This design was run with modified .lib files in place of the original ASAP7 PDK's. Gate delays, capacitances and power were changed (see the excerpt below), so these are not the results of the original ASAP7. The PDK's .lef, .gds and wire RC files are unchanged.

[src/rtl/multi_n_arb.sv]
// multi_n_arb: N-channel registered mux with valid/ready on every port.
// Channel chosen by external select (MODE=0) or round-robin (MODE=1).
module multi_n_arb #(
    parameter int N    = 4,
    parameter int W    = 32,
    parameter int MODE = 0,
    parameter int SW   = (N > 2) ? $clog2(N) : 1
) (
    input  logic            clk,
    input  logic            reset_n,
    input  logic [N*W-1:0]  in_data,
    input  logic [N-1:0]    in_valid,
    output logic [N-1:0]    in_ready,
    input  logic [SW-1:0]   S,
    output logic [W-1:0]    out_data,
    output logic            out_valid,
    input  logic            out_ready,
    output logic [SW-1:0]   grant
);

    logic          free;
    logic          cand_ok;
    logic [SW-1:0] cand;
    logic          rr_ok;
    logic [SW-1:0] rr_idx;
    logic          sel_valid;
    logic [W-1:0]  sel_data;
    logic          accept;

    logic [W-1:0]  data_q, data_d;
    logic [SW-1:0] grant_q, grant_d;
    logic          valid_q, valid_d;
    logic [SW-1:0] ptr_q, ptr_d;

    // Output slot can take a word; held low while reset is asserted
    assign free = reset_n && (!valid_q || out_ready);

    // Round-robin search starting one past the last granted channel
    always_comb begin
        int j;
        j      = 0;
        rr_ok  = 1'b0;
        rr_idx = '0;
        for (int k = 1; k <= N; k++) begin
            j = int'(ptr_q) + k;
            if (j >= N) begin
                j = j - N;
            end
            if (!rr_ok && in_valid[j]) begin
                rr_ok  = 1'b1;
                rr_idx = SW'(j);
            end
        end
    end

    // Candidate channel: external select or arbiter winner
    always_comb begin
        cand    = '0;
        cand_ok = 1'b0;
        if (MODE == 1) begin
            cand    = rr_idx;
            cand_ok = rr_ok;
        end else begin
            cand    = S;
            cand_ok = (int'(S) < N);
        end
    end

    // Pick the candidate's word and valid bit
    always_comb begin
        sel_valid = 1'b0;
        sel_data  = '0;
        for (int i = 0; i < N; i++) begin
            if (int'(cand) == i) begin
                sel_valid = in_valid[i];
                sel_data  = in_data[i*W +: W];
            end
        end
    end

    // One-hot ready toward the candidate whenever the slot is free
    always_comb begin
        in_ready = '0;
        for (int i = 0; i < N; i++) begin
            in_ready[i] = free && cand_ok && (int'(cand) == i);
        end
    end

    assign accept = free && cand_ok && sel_valid;

    // Load on accept, otherwise drain or hold
    always_comb begin
        data_d  = data_q;
        grant_d = grant_q;
        valid_d = valid_q;
        ptr_d   = ptr_q;
        if (accept) begin
            data_d  = sel_data;
            grant_d = cand;
            valid_d = 1'b1;
            if (MODE == 1) begin
                ptr_d = cand;
            end
        end else if (valid_q && out_ready) begin
            valid_d = 1'b0;
        end
    end

    // Output register and arbiter pointer; pointer resets so channel 0 wins first
    always_ff @(posedge clk or negedge reset_n) begin
        if (!reset_n) begin
            data_q  <= '0;
            grant_q <= '0;
            valid_q <= 1'b0;
            ptr_q   <= SW'(N - 1);
        end else begin
            data_q  <= data_d;
            grant_q <= grant_d;
            valid_q <= valid_d;
            ptr_q   <= ptr_d;
        end
    end

    assign out_data  = data_q;
    assign out_valid = valid_q;
    assign grant     = grant_q;

endmodule
[config.mk]
export PLATFORM = asap7
export DESIGN_NAME = multi_n_arb
export DESIGN_NICKNAME = d
export VERILOG_FILES = /design/src/rtl/multi_n_arb.sv
export SDC_FILE = /design/constraint.sdc
export NUM_CORES = 1
export LEC_CHECK = 0
export CAP_MARGIN = 5
export CORE_MARGIN = 2.5
export CORE_UTILIZATION = 50
export CORNER = TC
export CTS_BUF_LIST = BUFx4_ASAP7_75t_R
export CTS_CLUSTER_DIAMETER = 10
export DETAILED_ROUTE_END_ITERATION = 8
export DONT_BUFFER_PORTS = 1
export HOLD_SLACK_MARGIN = 2.0
export PLACE_DENSITY = 0.68
export SYNTH_ARGS = -nofsm -noshare
export SYNTH_HDL_FRONTEND = slang
export SYNTH_SLANG_ARGS = --single-unit
export TC_NLDM_LIB_FILES = /design/modified/asap7sc7p5t_AO_RVT_TT_nldm_211120.lib /design/modified/asap7sc7p5t_INVBUF_RVT_TT_nldm_220122.lib /design/modified/asap7sc7p5t_OA_RVT_TT_nldm_211120.lib /design/modified/asap7sc7p5t_SIMPLE_RVT_TT_nldm_211120.lib /design/modified/asap7sc7p5t_SEQ_RVT_TT_nldm_220123.lib
[constraint.sdc]
# times in ps, capacitances in fF
create_clock -name clk -period 410 [get_ports clk]
set_clock_uncertainty 15 [all_clocks]
set_input_delay 82 -clock clk [delete_from_list [all_inputs] [get_ports clk]]
set_output_delay 82 -clock clk [all_outputs]
set_load 2 [all_outputs]
[asap7_excerpts/config.mk]
# Excerpt of asap7/config.mk
# A value set with ?= is a default, which the design's own settings replace.
export DONT_USE_CELLS          = *x1p*_ASAP7* *xp*_ASAP7*
export DONT_USE_CELLS          += SDF* ICG*
export PLACE_DENSITY ?= 0.60
export MIN_ROUTING_LAYER       ?= M2
export MIN_CLK_ROUTING_LAYER   ?= M4
export MAX_ROUTING_LAYER       ?= M7
[asap7_excerpts/tech.lef]
# Excerpt of asap7/lef/asap7_tech_1x_201209.lef
LAYER M1
  TYPE ROUTING ;
  DIRECTION VERTICAL ;
  PITCH 0.036 ;
  WIDTH 0.018 ;
END M1
LAYER M2
  TYPE ROUTING ;
  DIRECTION HORIZONTAL ;
  WIDTH 0.018 ;
  PITCH 0.045 0.036 ;
END M2
LAYER M3
  TYPE ROUTING ;
  DIRECTION VERTICAL ;
  PITCH 0.036 ;
  WIDTH 0.018 ;
END M3
LAYER M4
  TYPE ROUTING ;
  DIRECTION HORIZONTAL ;
  PITCH 0.048 ;
  WIDTH 0.024 ;
END M4
LAYER M5
  TYPE ROUTING ;
  DIRECTION VERTICAL ;
  PITCH 0.048 ;
  WIDTH 0.024 ;
END M5
LAYER M6
  TYPE ROUTING ;
  DIRECTION HORIZONTAL ;
  PITCH 0.064 ;
  WIDTH 0.032 ;
END M6
LAYER M7
  TYPE ROUTING ;
  DIRECTION VERTICAL ;
  PITCH 0.064 ;
  WIDTH 0.032 ;
  TYPE ROUTING ;
  DIRECTION VERTICAL ;
END M7
# Excerpt of asap7/lef/asap7sc7p5t_28_R_1x_220121a.lef
SITE asap7sc7p5t
  CLASS CORE ;
  SIZE 0.054 BY 0.270 ;
END asap7sc7p5t
[asap7_excerpts/setRC.tcl]
# Excerpt of asap7/setRC.tcl
# Resistance in kohm and capacitance in fF, per um of wire. Final timing uses extracted values instead.
set_layer_rc -layer M2 -resistance 4.62311E-02 -capacitance 1.84542E-01
set_layer_rc -layer M3 -resistance 3.63251E-02 -capacitance 1.53955E-01
set_layer_rc -layer M4 -resistance 2.03083E-02 -capacitance 1.89434E-01
set_layer_rc -layer M5 -resistance 1.93005E-02 -capacitance 1.71593E-01
set_layer_rc -layer M6 -resistance 1.18619E-02 -capacitance 1.76146E-01
set_layer_rc -layer M7 -resistance 1.25311E-02 -capacitance 1.47030E-01
set_wire_rc -signal -resistance 3.23151E-02 -capacitance 1.73323E-01
set_wire_rc -clock -resistance 5.13971E-02 -capacitance 1.44549E-01
[asap7_excerpts/modified/cells.lib]
/* Modified .lib (not the original ASAP7 values) */
/* An excerpt, not the whole library; the values are the modified ones that the flow read. Cells:
   for some kinds of gate, the type with the most total area after synthesis of run 1. Some cells of
   the worst setup path after synthesis of run 1 are included. Delay tables are given for some arcs
   of that path, cut to the rows and columns near its slews and loads. Where several tables fit an
   arc's edges, the slowest sets its delay; tables that set no delay on this path are left out. The
   other tables are samples, cut to their first index points. Units and nominal conditions, the same
   in each file, are given once. Other cells, attributes and tables are omitted. */
/* /design/modified/asap7sc7p5t_AO_RVT_TT_nldm_211120.lib (modified) */
library (asap7sc7p5t_AO_RVT_TT_nldm_211120) {
  delay_model : table_lookup;
  capacitive_load_unit (1,ff);
  leakage_power_unit : "1pW";
  time_unit : "1ps";
  voltage_unit : "1V";
  input_threshold_pct_fall : 50;
  input_threshold_pct_rise : 50;
  nom_voltage : 0.7;
  output_threshold_pct_fall : 50;
  output_threshold_pct_rise : 50;
  slew_lower_threshold_pct_fall : 10;
  slew_lower_threshold_pct_rise : 10;
  slew_upper_threshold_pct_fall : 90;
  slew_upper_threshold_pct_rise : 90;
  lu_table_template (delay_template_7x7_x1) {
    variable_1 : input_net_transition;
    variable_2 : total_output_net_capacitance;
  }
  power_lut_template (power_template_7x7_x1) {
    variable_1 : input_transition_time;
    variable_2 : total_output_net_capacitance;
  }
  cell (AOI211x1_ASAP7_75t_R) {
    area : 0.17496;
    leakage_power () {
      value : 64.7056;
    }
    pin (Y) {
      direction : output;
      function : "(!A1 * !B * !C) + (!A2 * !B * !C)";
      timing () {
        related_pin : "A1";
        timing_sense : negative_unate;
        timing_type : combinational;
        cell_rise (delay_template_7x7_x1) {
          index_1 ("5, 10");
          index_2 ("0.72, 1.44");
          values ( \
            "15.145, 19.9288", \
            "16.6304, 21.4271" \
          );
        }
      }
      internal_power () {
        related_pin : "C";
        when : "(!A1 * !A2 * !B)";
        rise_power (power_template_7x7_x1) {
          index_1 ("5, 10");
          index_2 ("0.72, 1.44");
          values ( \
            "0.269017, 0.272548", \
            "0.262438, 0.265845" \
          );
        }
      }
    }
    pin (A1) {
      direction : input;
      capacitance : 0.788498;
      rise_capacitance : 0.780827;
      fall_capacitance : 0.788498;
    }
    pin (A2) {
      direction : input;
      capacitance : 0.868856;
      rise_capacitance : 0.853703;
      fall_capacitance : 0.868856;
    }
    pin (B) {
      direction : input;
      capacitance : 0.845445;
      rise_capacitance : 0.832284;
      fall_capacitance : 0.845445;
    }
    pin (C) {
      direction : input;
      capacitance : 0.925622;
      rise_capacitance : 0.925622;
      fall_capacitance : 0.92497;
    }
  }
}
/* /design/modified/asap7sc7p5t_INVBUF_RVT_TT_nldm_220122.lib (modified) */
library (asap7sc7p5t_INVBUF_RVT_TT_nldm_211120) {
  lu_table_template (delay_template_7x7_x1) {
    variable_1 : input_net_transition;
    variable_2 : total_output_net_capacitance;
  }
  cell (BUFx2_ASAP7_75t_R) {
    area : 0.0729;
    leakage_power () {
      value : 91.4054;
    }
    pin (Y) {
      direction : output;
      function : "A";
      timing () {
        related_pin : "A";
        timing_sense : positive_unate;
        timing_type : combinational;
        cell_fall (delay_template_7x7_x1) {
          index_1 ("10, 20, 40");
          index_2 ("5.76, 11.52, 23.04");
          values ( \
            "37.6043, 50.3802, 75.2879", \
            "42.2605, 55.171, 80.0664", \
            "51.0915, 63.9189, 88.7036" \
          );
        }
      }
    }
    pin (A) {
      direction : input;
      capacitance : 0.598392;
      rise_capacitance : 0.598392;
      fall_capacitance : 0.598338;
    }
  }
  cell (BUFx3_ASAP7_75t_R) {
    area : 0.08748;
    pin (Y) {
      direction : output;
      function : "A";
      timing () {
        related_pin : "A";
        timing_sense : positive_unate;
        timing_type : combinational;
        cell_fall (delay_template_7x7_x1) {
          index_1 ("10, 20, 40");
          index_2 ("5.76, 11.52");
          values ( \
            "32.1072, 40.915", \
            "36.9241, 45.5085", \
            "45.4316, 54.2722" \
          );
        }
      }
    }
    pin (A) {
      direction : input;
      capacitance : 0.705141;
      rise_capacitance : 0.705141;
      fall_capacitance : 0.705114;
    }
  }
  cell (INVx1_ASAP7_75t_R) {
    area : 0.04374;
    leakage_power () {
      value : 31.7185;
    }
    pin (Y) {
      direction : output;
      function : "!A";
      timing () {
        related_pin : "A";
        timing_sense : negative_unate;
        timing_type : combinational;
        cell_fall (delay_template_7x7_x1) {
          index_1 ("5, 10");
          index_2 ("1.44, 2.88, 5.76, 11.52");
          values ( \
            "11.083, 17.2631, 29.5993, 54.3082", \
            "13.4107, 19.5846, 31.8769, 56.4445" \
          );
        }
      }
    }
    pin (A) {
      direction : input;
      capacitance : 0.626127;
      rise_capacitance : 0.626127;
      fall_capacitance : 0.625843;
    }
  }
}
/* /design/modified/asap7sc7p5t_OA_RVT_TT_nldm_211120.lib (modified) */
library (asap7sc7p5t_OA_RVT_TT_nldm_211120) {
  lu_table_template (delay_template_7x7_x1) {
    variable_1 : input_net_transition;
    variable_2 : total_output_net_capacitance;
  }
  power_lut_template (power_template_7x7_x1) {
    variable_1 : input_transition_time;
    variable_2 : total_output_net_capacitance;
  }
  cell (OA211x2_ASAP7_75t_R) {
    area : 0.11664;
    leakage_power () {
      value : 76.0541;
    }
    pin (Y) {
      direction : output;
      function : "(A1 * B * C) + (A2 * B * C)";
      timing () {
        related_pin : "C";
        timing_sense : positive_unate;
        timing_type : combinational;
        when : "(A1 * A2 * B)";
        cell_fall (delay_template_7x7_x1) {
          index_1 ("10, 20, 40");
          index_2 ("1.44, 2.88");
          values ( \
            "50.2423, 55.5443", \
            "54.7352, 60.0315", \
            "64.7062, 69.9947" \
          );
        }
      }
      internal_power () {
        related_pin : "C";
        when : "(!A1 * A2 * B)";
        rise_power (power_template_7x7_x1) {
          index_1 ("5, 10, 20");
          index_2 ("1.44, 2.88, 5.76");
          values ( \
            "0.191574, 0.197866, 0.205906", \
            "0.189567, 0.196001, 0.204594", \
            "0.188138, 0.194079, 0.202154" \
          );
        }
      }
    }
    pin (A1) {
      direction : input;
      capacitance : 0.58571;
      rise_capacitance : 0.579748;
      fall_capacitance : 0.58571;
    }
    pin (A2) {
      direction : input;
      capacitance : 0.62029;
      rise_capacitance : 0.619981;
      fall_capacitance : 0.62029;
    }
    pin (B) {
      direction : input;
      capacitance : 0.472574;
      rise_capacitance : 0.472574;
      fall_capacitance : 0.465059;
    }
    pin (C) {
      direction : input;
      capacitance : 0.485345;
      rise_capacitance : 0.485345;
      fall_capacitance : 0.475027;
    }
  }
}
/* /design/modified/asap7sc7p5t_SIMPLE_RVT_TT_nldm_211120.lib (modified) */
library (asap7sc7p5t_SIMPLE_RVT_TT_nldm_211120) {
  lu_table_template (delay_template_7x7_x1) {
    variable_1 : input_net_transition;
    variable_2 : total_output_net_capacitance;
  }
  cell (AND2x2_ASAP7_75t_R) {
    area : 0.08748;
    leakage_power () {
      value : 118.331;
    }
    pin (Y) {
      direction : output;
      function : "(A * B)";
      timing () {
        related_pin : "B";
        timing_sense : positive_unate;
        timing_type : combinational;
        cell_fall (delay_template_7x7_x1) {
          index_1 ("20, 40, 80");
          index_2 ("1.44, 2.88, 5.76");
          values ( \
            "19.9854, 22.5204, 26.8743", \
            "25.2827, 27.9057, 32.2461", \
            "32.7439, 35.5382, 40.1292" \
          );
        }
      }
    }
    pin (A) {
      direction : input;
      capacitance : 0.492993;
      rise_capacitance : 0.492993;
      fall_capacitance : 0.479505;
    }
    pin (B) {
      direction : input;
      capacitance : 0.536848;
      rise_capacitance : 0.536546;
      fall_capacitance : 0.536848;
    }
  }
  cell (NAND2x1_ASAP7_75t_R) {
    area : 0.08748;
    leakage_power () {
      value : 74.8131;
    }
    pin (Y) {
      direction : output;
      function : "(!A) + (!B)";
      timing () {
        related_pin : "A";
        timing_sense : negative_unate;
        timing_type : combinational;
        cell_rise (delay_template_7x7_x1) {
          index_1 ("5, 10");
          index_2 ("0.72, 1.44");
          values ( \
            "10.7922, 13.875", \
            "12.5762, 15.7602" \
          );
        }
      }
    }
    pin (A) {
      direction : input;
      capacitance : 0.851557;
      rise_capacitance : 0.851557;
      fall_capacitance : 0.820415;
    }
    pin (B) {
      direction : input;
      capacitance : 0.851685;
      rise_capacitance : 0.850405;
      fall_capacitance : 0.851685;
    }
  }
  cell (NOR2x1_ASAP7_75t_R) {
    area : 0.08748;
    leakage_power () {
      value : 73.0359;
    }
    pin (Y) {
      direction : output;
      function : "(!A * !B)";
      timing () {
        related_pin : "A";
        timing_sense : negative_unate;
        timing_type : combinational;
        cell_rise (delay_template_7x7_x1) {
          index_1 ("5, 10, 20");
          index_2 ("0.72, 1.44");
          values ( \
            "8.16661, 10.6354", \
            "9.48967, 11.9779", \
            "11.5903, 14.3591" \
          );
        }
      }
    }
    pin (A) {
      direction : input;
      capacitance : 0.921251;
      rise_capacitance : 0.886644;
      fall_capacitance : 0.921251;
    }
    pin (B) {
      direction : input;
      capacitance : 0.935806;
      rise_capacitance : 0.935806;
      fall_capacitance : 0.933533;
    }
  }
  cell (OR2x2_ASAP7_75t_R) {
    area : 0.08748;
    leakage_power () {
      value : 72.0893;
    }
    pin (Y) {
      direction : output;
      function : "(A) + (B)";
      timing () {
        related_pin : "A";
        timing_sense : positive_unate;
        timing_type : combinational;
        cell_rise (delay_template_7x7_x1) {
          index_1 ("5, 10");
          index_2 ("1.44, 2.88");
          values ( \
            "23.1757, 27.4016", \
            "25.3855, 29.6314" \
          );
        }
      }
    }
    pin (A) {
      direction : input;
      capacitance : 0.542187;
      rise_capacitance : 0.53014;
      fall_capacitance : 0.542187;
    }
    pin (B) {
      direction : input;
      capacitance : 0.557217;
      rise_capacitance : 0.557217;
      fall_capacitance : 0.555928;
    }
  }
  cell (TIEHIx1_ASAP7_75t_R) {
    area : 0.04374;
    leakage_power () {
      value : 0.587478;
    }
    pin (H) {
      direction : output;
      function : "1";
    }
  }
}
/* /design/modified/asap7sc7p5t_SEQ_RVT_TT_nldm_220123.lib (modified) */
library (asap7sc7p5t_SEQ_RVT_TT_nldm_220123) {
  lu_table_template (delay_template_7x7) {
    variable_1 : input_net_transition;
    variable_2 : total_output_net_capacitance;
  }
  power_lut_template (passive_power_template_7x1) {
    variable_1 : input_transition_time;
  }
  cell (DFFASRHQNx1_ASAP7_75t_R) {
    area : 0.37908;
    leakage_power () {
      value : 193.332;
    }
    pin (QN) {
      direction : output;
      function : "IQN";
      timing () {
        related_pin : "CLK";
        timing_sense : non_unate;
        timing_type : rising_edge;
        cell_rise (delay_template_7x7) {
          index_1 ("5, 10");
          index_2 ("0.72, 1.44");
          values ( \
            "55.9017, 61.5551", \
            "57.7817, 63.4332" \
          );
        }
      }
    }
    pin (CLK) {
      direction : input;
      capacitance : 0.374948;
      rise_capacitance : 0.374948;
      fall_capacitance : 0.373488;
      internal_power () {
        when : "(!D * !RESETN * !SETN * !QN)";
        rise_power (passive_power_template_7x1) {
          index_1 ("5, 10, 20");
          values ( \
            "0.261674, 0.258826, 0.254043" \
          );
        }
      }
    }
    pin (D) {
      direction : input;
      capacitance : 0.45496;
      rise_capacitance : 0.45496;
      fall_capacitance : 0.452592;
    }
    pin (RESETN) {
      direction : input;
      capacitance : 0.59923;
      rise_capacitance : 0.59923;
      fall_capacitance : 0.597232;
    }
    pin (SETN) {
      direction : input;
      capacitance : 0.874355;
      rise_capacitance : 0.872564;
      fall_capacitance : 0.874355;
    }
    ff (IQN,IQNN) {
      clear : "!SETN";
      clocked_on : "CLK";
      next_state : "!D";
      preset : "!RESETN";
    }
  }
}
(results with the modified .lib)
Use of the excerpt's cells after synthesis of run 1 --
Cells by type:
- DFFASRHQNx1 | number 35, area of all instances 13.268 um^2
- OA211x2 | number 67, area of all instances 7.815 um^2
- AOI211x1 | number 33, area of all instances 5.774 um^2
- NAND2x1 | number 64, area of all instances 5.599 um^2
- INVx1 | number 101, area of all instances 4.418 um^2
- NOR2x1 | number 32, area of all instances 2.799 um^2
- BUFx2 | number 29, area of all instances 2.114 um^2
- AND2x2 | number 5, area of all instances 0.437 um^2
- BUFx3 | number 3, area of all instances 0.262 um^2
- OR2x2 | number 1, area of all instances 0.087 um^2
- TIEHIx1 | number 1, area of all instances 0.044 um^2
- types not in the excerpt (6) | number 42, area of all instances 4.476 um^2
- all cells | number 413, area of all instances 47.093 um^2

Worst setup path after synthesis of run 1, arc by arc --
OpenSTA, ideal clock, no wires.
Start of the path: path type input -> output, arrival at the input port 82.0 ps
Arc by arc:
- INVx1 | timing arc A to Y, transitions rise to fall, input transition 0.0 ps, load 3.22 fF, cell delay 16.4 ps, output arrival 98.4 ps
- OA211x2 | timing arc C to Y, transitions fall to fall, input transition 30.3 ps, load 1.23 fF, cell delay 59.1 ps, output arrival 157.5 ps
- BUFx3 | timing arc A to Y, transitions fall to fall, input transition 19.4 ps, load 7.31 fF, cell delay 38.9 ps, output arrival 196.4 ps
- BUFx2 | timing arc A to Y, transitions fall to fall, input transition 27.6 ps, load 7.88 fF, cell delay 50.4 ps, output arrival 246.8 ps
- AND2x2 | timing arc B to Y, transitions fall to fall, input transition 40.7 ps, load 2.00 fF, cell delay 26.4 ps, output arrival 273.3 ps
At the end point: data arrival time 273.3 ps, required time 313.0 ps, setup slack 39.7 ps

(results with the modified .lib)
==> impl_metrics.json, run 1 <==
{
  "clock.fmax_mhz": 2778,
  "pwr-share-seq_pct": 40.7,
  "multi_input_area_um2": 26.42,
  "synth_top_area_share_pct": 28.17,
  "die_w_um": 14.70,
  "synth_area_leaders": "DFFASRHQNx1, OA211x2, AOI211x1",
  "path_clk_slew_ps": 27,
  "vias": 3469,
  "design_area_um2": 49.21,
  "finalCritPeriodShare_pct": 87.79,
  "crit_family": "flip-flops",
  "worst_setup_path_end_kind": "primary output",
  "cts_made_buffers": 5,
  "rsz0062_at_grt": "false",
  "port_buffers": 0,
  "diodes": 0,
  "ant_nets": 0,
  "cpPeakStageDelay_ps": 85,
  "status": "finished clean",
  "power_frac_clock_pct": 20.0,
  "fill_cells": 537,
  "ir_worst_vdd_mv": 2.137,
  "power_w": 0.0003431,
  "hold_viol": 0,
  "finalMaxSlewViolations": 0,
  "fin_util_pct": 53.87,
  "arrival_ps": 263,
  "setup_viol": 0,
  "post_dp_cell_area_um2": 48.29,
  "setup_tns_ps": 0,
  "pwr-share-comb_pct": 39.2,
  "cts_root_buf": "BUFx4",
  "min_path_type": "input pin to flop",
  "p_int_w": 0.0002265,
  "cp_num_buf_inv": 0,
  "path_max_fanout": 9,
  "core_area_um2": 91.34,
  "cts_tree": "done",
  "ios": 176,
  "wl_mm": 1.285,
  "via_per_inst": 6.966,
  "worst_pin_slew_ps": 169.0,
  "period_needed_ps": 359.9,
  "synthToLayoutAreaGrowth_pct": 4.490,
  "post-route-drc-count": 0,
  "dieHeight_um": 14.70,
  "slowest_stage": "DFFASRHQNx1",
  "p_leak_nw": 18.85,
  "finalNetCount": 564,
  "synth_top_area_cell": "DFFASRHQNx1",
  "grt_pass1_wl_mm": 1.840,
  "grt_overflow": 0,
  "place_congestion": 0.5245,
  "cellPowerDensity_nw_per_um2": 6973,
  "syn_inst": 413,
  "start_util_pct": 51.56,
  "switching_share_pct": 33.97,
  "post-cts-setup-buffers": 0,
  "crit_chain": "OA211x2, AND2x2",
  "ys_types": 17,
  "drive_gt1_share_pct": 28.50,
  "slew-limit-headroom_pct": 47.19,
  "ys_warn_count": 1,
  "wl_per_cell_um": 2.580,
  "path_class": "flop to primary output",
  "htree_levels": 2,
  "cts_sinks": 35,
  "synth_area_um2": 47.09,
  "grt_use_total_pct": 6.861,
  "stdcell_count": 498,
  "synth_seq_cells": 35,
  "crit_path_start_kind": "flop",
  "clkLatencyLatePin_ps": 74,
  "dp_hpwl_mm": 1.026,
  "seq_area_frac_synth_pct": 28.17,
  "grt_pass1_vias": 3229,
  "dp_cells": 488,
  "cts.path.max_buffers": 2,
  "p_sw_w": 0.0001166,
  "grt_max_degree": 135,
  "drtIter0Drc": 96,
  "cap_violations": 0,
  "die-area_um2": 216.2,
  "rows": 35,
  "regArea_um2": 13.27,
  "critPathRequiredTime_ps": 313,
  "synth.avg_cell_area_um2": 0.1140,
  "dr.pass1.iters": 4
}
-- state kept, by name, indices dropped and copies added, names as in the netlist --
name       count
out_data      32
out_valid      1
grant          2
-- cell usage after synthesis --
cell / number
AOI22x1: 1
AO21x1: 4
NAND2x1: 64
OR2x2: 1
DFFASRHQNx1: 35
BUFx6f: 4
OA211x2: 67
AOI21x1: 1
AO21x2: 31
NOR2x1: 32
TIEHIx1: 1
AOI211x1: 33
BUFx3: 3
BUFx2: 29
AND2x2: 5
INVx1: 101
OAI21x1: 1
-- path summary, 6_finish.rpt --
path	from	endpoint	slack (ps)	cells after the start
worst max-delay path	out_valid$_DFFE_PN0P_	in_ready[0]	50	2
worst min-delay path	out_ready	out_valid$_DFFE_PN0P_	8	2
worst max register to register	out_valid$_DFFE_PN0P_	out_data[21]$_DFFE_PN0P_	57	4
worst min register to register	grant[1]$_DFFE_PN0P_	grant[1]$_DFFE_PN0P_	53	1
max in group asynchronous	reset_n	out_data[26]$_DFFE_PN0P_	324	1
min in group asynchronous	reset_n	out_data[24]$_DFFE_PN0P_	23	1
-- layer usage --
metal	global-route usage (%)	vias up	wire length, um
M1	-	1332	-
M2	11.70	1770	375
M3	11.21	278	488
M4	7.718	89	284
M5	3.968	0	136
M6	0	0	0
M7	0	-	0
-- stage by stage --
| step | hold slack, ps | worst slack (ps) |
|---|---|---|
| after floorplan | 43.93 | 39.75 |
| after global placement | 45.10 | 60.67 |
| after detailed placement | 45.09 | 54.50 |
| after CTS | 6.386 | 49.36 |
| after global routing | 2.632 | 40.94 |
| final | 7.696 | 50.08 |
-- worst reg2reg max path: cells and delay by family (launching register included) --
kind | cells | stage delay, ps
DFF | 1 | 85
AOI/OAI and AO/OA | 4 | 246
-- cells by family (layout without fill, tap and decap cells) --
logic type | count (synthesis) | in the layout | share of synthesized area [%]
AOI/OAI and AO/OA | 138 | 138 | 37.12
buffers and inverters | 137 | 118 | 15.67
DFF | 35 | 35 | 28.17
other | 1 | 35 | 0.09288
and+or+nand+nor | 102 | 102 | 18.95
-- cell type report --
type / count / share of cell area [%]
clock buffer: 7 / 1.452
clock inverter: 1 / 0.1185
inverter: 101 / 8.978
multi-input combinational: 240 / 53.69
sequential: 35 / 26.96
tap: 70 / 4.148
tie: 35 / 3.111
timing repair buffer: 9 / 1.541
-- power groups by stage --
stage | sequential, W | clock (W) | combinational (W)
2_1_floorplan | 0.000140 | 0 | 0.000135
3_3_place_gp | 0.000142 | 0 | 0.000134
3_5_place_dp | 0.000143 | 0 | 0.000135
4_1_cts | 0.000140 | 0.0000691 | 0.000138
5_1_grt | 0.000142 | 0.0000727 | 0.000145
6_report | 0.000140 | 0.0000688 | 0.000135
-- cell usage in the layout (no fill, tap or decap) --
cell and n:
NOR2x1 32, OR2x2 1, DFFASRHQNx1 35, OAI21x1 1, INVx1 101, BUFx3 7
BUFx2 2, AND2x2 5, BUFx4 7, INVx2 1, OA211x2 67, AOI21x1 1
AOI211x1 33, TIEHIx1 35, AO21x2 32, AOI22x1 1, AO21x1 3, NAND2x1 64
-- repair_timing --
| item | in CTS | in global routing |
|---|---|---|
| gates resized for setup | 0 | 0 |
| hold endpoints to repair | 36 | 0 |
| hold buffers | 2 | 0 |
Power figures use the tool's default switching activity.
==> run 2, diff against run 1 <==
Settings changed: BUFFER_PORTS_ARGS set to -buffer_cell BUFx2_ASAP7_75t_R, DONT_BUFFER_PORTS 1 to unset, PLACE_DENSITY 0.68 to 0.84.
(results with the modified .lib)
==> run 2 against run 1 <==
  * Die area is the same
  * Via count grew 20%
  * Count of clock-buffer cells in the layout is the same
  * Worst hold slack worse by 0.27 ps
  * Combinational power rose by 54%
  * Register-to-register slack worse by 12 ps
  * Power rose by 21%
  * Utilization rose by 15 points
  * Non-clock buffer count increased by 178
  * Setup slack worse by 6.5 ps
==> impl_metrics.json, run 2 (synthesis results as in run 1) <==
{
  "status": "finished clean",
  "worst_pin_slew_ps": 274.1,
  "path_clk_slew_ps": 25,
  "htree_levels": 2,
  "cts_tree": "done",
  "grt_pass1_vias": 4067,
  "cts_root_buf": "BUFx4",
  "diodes": 0,
  "start_util_pct": 51.56,
  "post_cts_resized": 0,
  "pwr-share-comb_pct": 50.0,
  "pwr-share-seq_pct": 33.6,
  "mostFrequentLayoutCell": "BUFx2",
  "port_buffers": 175,
  "arrival_ps": 269,
  "largest_register_ffs": 32,
  "place_congestion": 0.5421,
  "grt_pass1_wl_mm": 2.049,
  "cts_sinks": 35,
  "power_frac_clock_pct": 16.3,
  "rrSetupSlack_ps": 45,
  "post-route-drc-count": 0,
  "cts.path.max_buffers": 2,
  "grt_use_total_pct": 7.443,
  "via_per_inst": 6.160,
  "fin_ws_ps": 43.57,
  "die_w_um": 14.70,
  "path_class": "flop to primary output",
  "min_path_type": "input pin to async pin",
  "core_area_um2": 91.34,
  "period_needed_ps": 366.4,
  "ir_worst_vdd_mv": 1.979,
  "ios": 176,
  "die-area_um2": 216.2,
  "clock.fmax_mhz": 2729,
  "power_w": 0.0004152,
  "cap_violations": 0,
  "crit_path_start_kind": "flop",
  "switching_share_pct": 33.29,
  "setup_tns_ps": 0,
  "wl_mm": 1.363,
  "cellPowerDensity_nw_per_um2": 6618,
  "final_cell_mix": "BUFx2, INVx1, OA211x2",
  "critPathRequiredTime_ps": 313,
  "drtIter0Drc": 109,
  "ant_nets": 0,
  "p_sw_w": 0.0001382,
  "p_int_w": 0.0002769,
  "slew-limit-headroom_pct": 14.35,
  "grt_overflow": 0,
  "dp_slack_ps": 12.80,
  "worst_setup_path_end_kind": "primary output",
  "path_max_fanout": 5,
  "vias": 4164,
  "dieHeight_um": 14.70,
  "synthToLayoutAreaGrowth_pct": 33.22,
  "p_leak_nw": 27.88,
  "setup_viol": 0,
  "grt_max_degree": 120,
  "finalNetCount": 742,
  "drive_gt1_share_pct": 49.50,
  "dr.pass1.iters": 4,
  "rsz0062_at_grt": "false",
  "clkLatencyLatePin_ps": 73,
  "finalCritPeriodShare_pct": 89.37,
  "hold_viol": 0,
  "rows": 35,
  "wl_per_cell_um": 2.016,
  "r2r_end": "out_data[22]$_DFFE_PN0P_",
  "cts_made_buffers": 5,
  "fill_cells": 508,
  "rr_worst_depth": 4,
  "r2r_start": "out_valid$_DFFE_PN0P_",
  "finalMaxSlewViolations": 0,
  "dp_hpwl_mm": 1.157
}
==> run 2: per-layer routing <==
metal | wire length [um] | vias up | GRT usage, %
M4 | 210 | 112 | 5.521
M2 | 384 | 2085 | 12.44
M7 | 0 | - | 0
M5 | 183 | 0 | 5.454
M1 | - | 1688 | -
M6 | 0 | 0 | 0
M3 | 584 | 279 | 13.68
==> run 2: repair_timing <==
action | CTS | global route
setup buffers | 0 | 0
hold endpoints to repair | 4 | 0
hold buffers | 1 | 0
==> run 2: layout make-up <==
class	count	area [um2]	area share (%)
Sequential cell	35	13.27	21.15
Clock inverter	1	0.05832	0.09296
Timing Repair Buffer	187	14.29	22.77
Inverter	101	4.418	7.042
Multi-Input combinational cell	240	26.42	42.11
Tap cell	70	2.041	3.254
Tie cell	35	1.531	2.440
Clock buffer	7	0.7144	1.139
==> run 2: stage by stage <==
step / instance area [um2] / cells / utilization (%) / hold WS, ps
finish: 62.74 / 676 / 68.68 / 7.428
detailed placement: 61.89 / 667 / 67.76 / 51.17
CTS: 62.74 / 676 / 68.68 / 6.749
global route: 62.74 / 676 / 68.68 / 6.286
floorplan: 48.58 / 447 / - / 43.93
global placement: 61.89 / 667 / 67.76 / 51.79
==> run 2: power by group through the flow <==
stage               Combinational [W]  Clock (W)  Sequential, W
floorplan                    0.000135          0       0.000140
global placement             0.000207          0       0.000142
detailed placement           0.000209          0       0.000143
CTS                          0.000210  0.0000681       0.000140
global route                 0.000219  0.0000711       0.000142
finish                       0.000208  0.0000679       0.000140
==> run 2: how the worst max path moves through the flow <==
| stage | slack (ps) | start | depth (start not counted) | end |
|---|---|---|---|---|
| after floorplan | 40 | S[1] | 5 | in_ready[0] |
| after global placement | 17 | reset_n | 5 | out_data[25]$_DFFE_PN0P_ |
| after detailed placement | 13 | reset_n | 5 | out_data[22]$_DFFE_PN0P_ |
| after CTS | 42 | out_valid$_DFFE_PN0P_ | 3 | in_ready[1] |
| after global routing | 33 | out_valid$_DFFE_PN0P_ | 4 | out_data[22]$_DFFE_PN0P_ |
| final | 44 | out_valid$_DFFE_PN0P_ | 3 | in_ready[1] |
==> run 2: critical path: stages (launching register included) <==
cell	delay, ps
DFFASRHQNx1	83
OA211x2	63
AND2x2	22
BUFx2	27
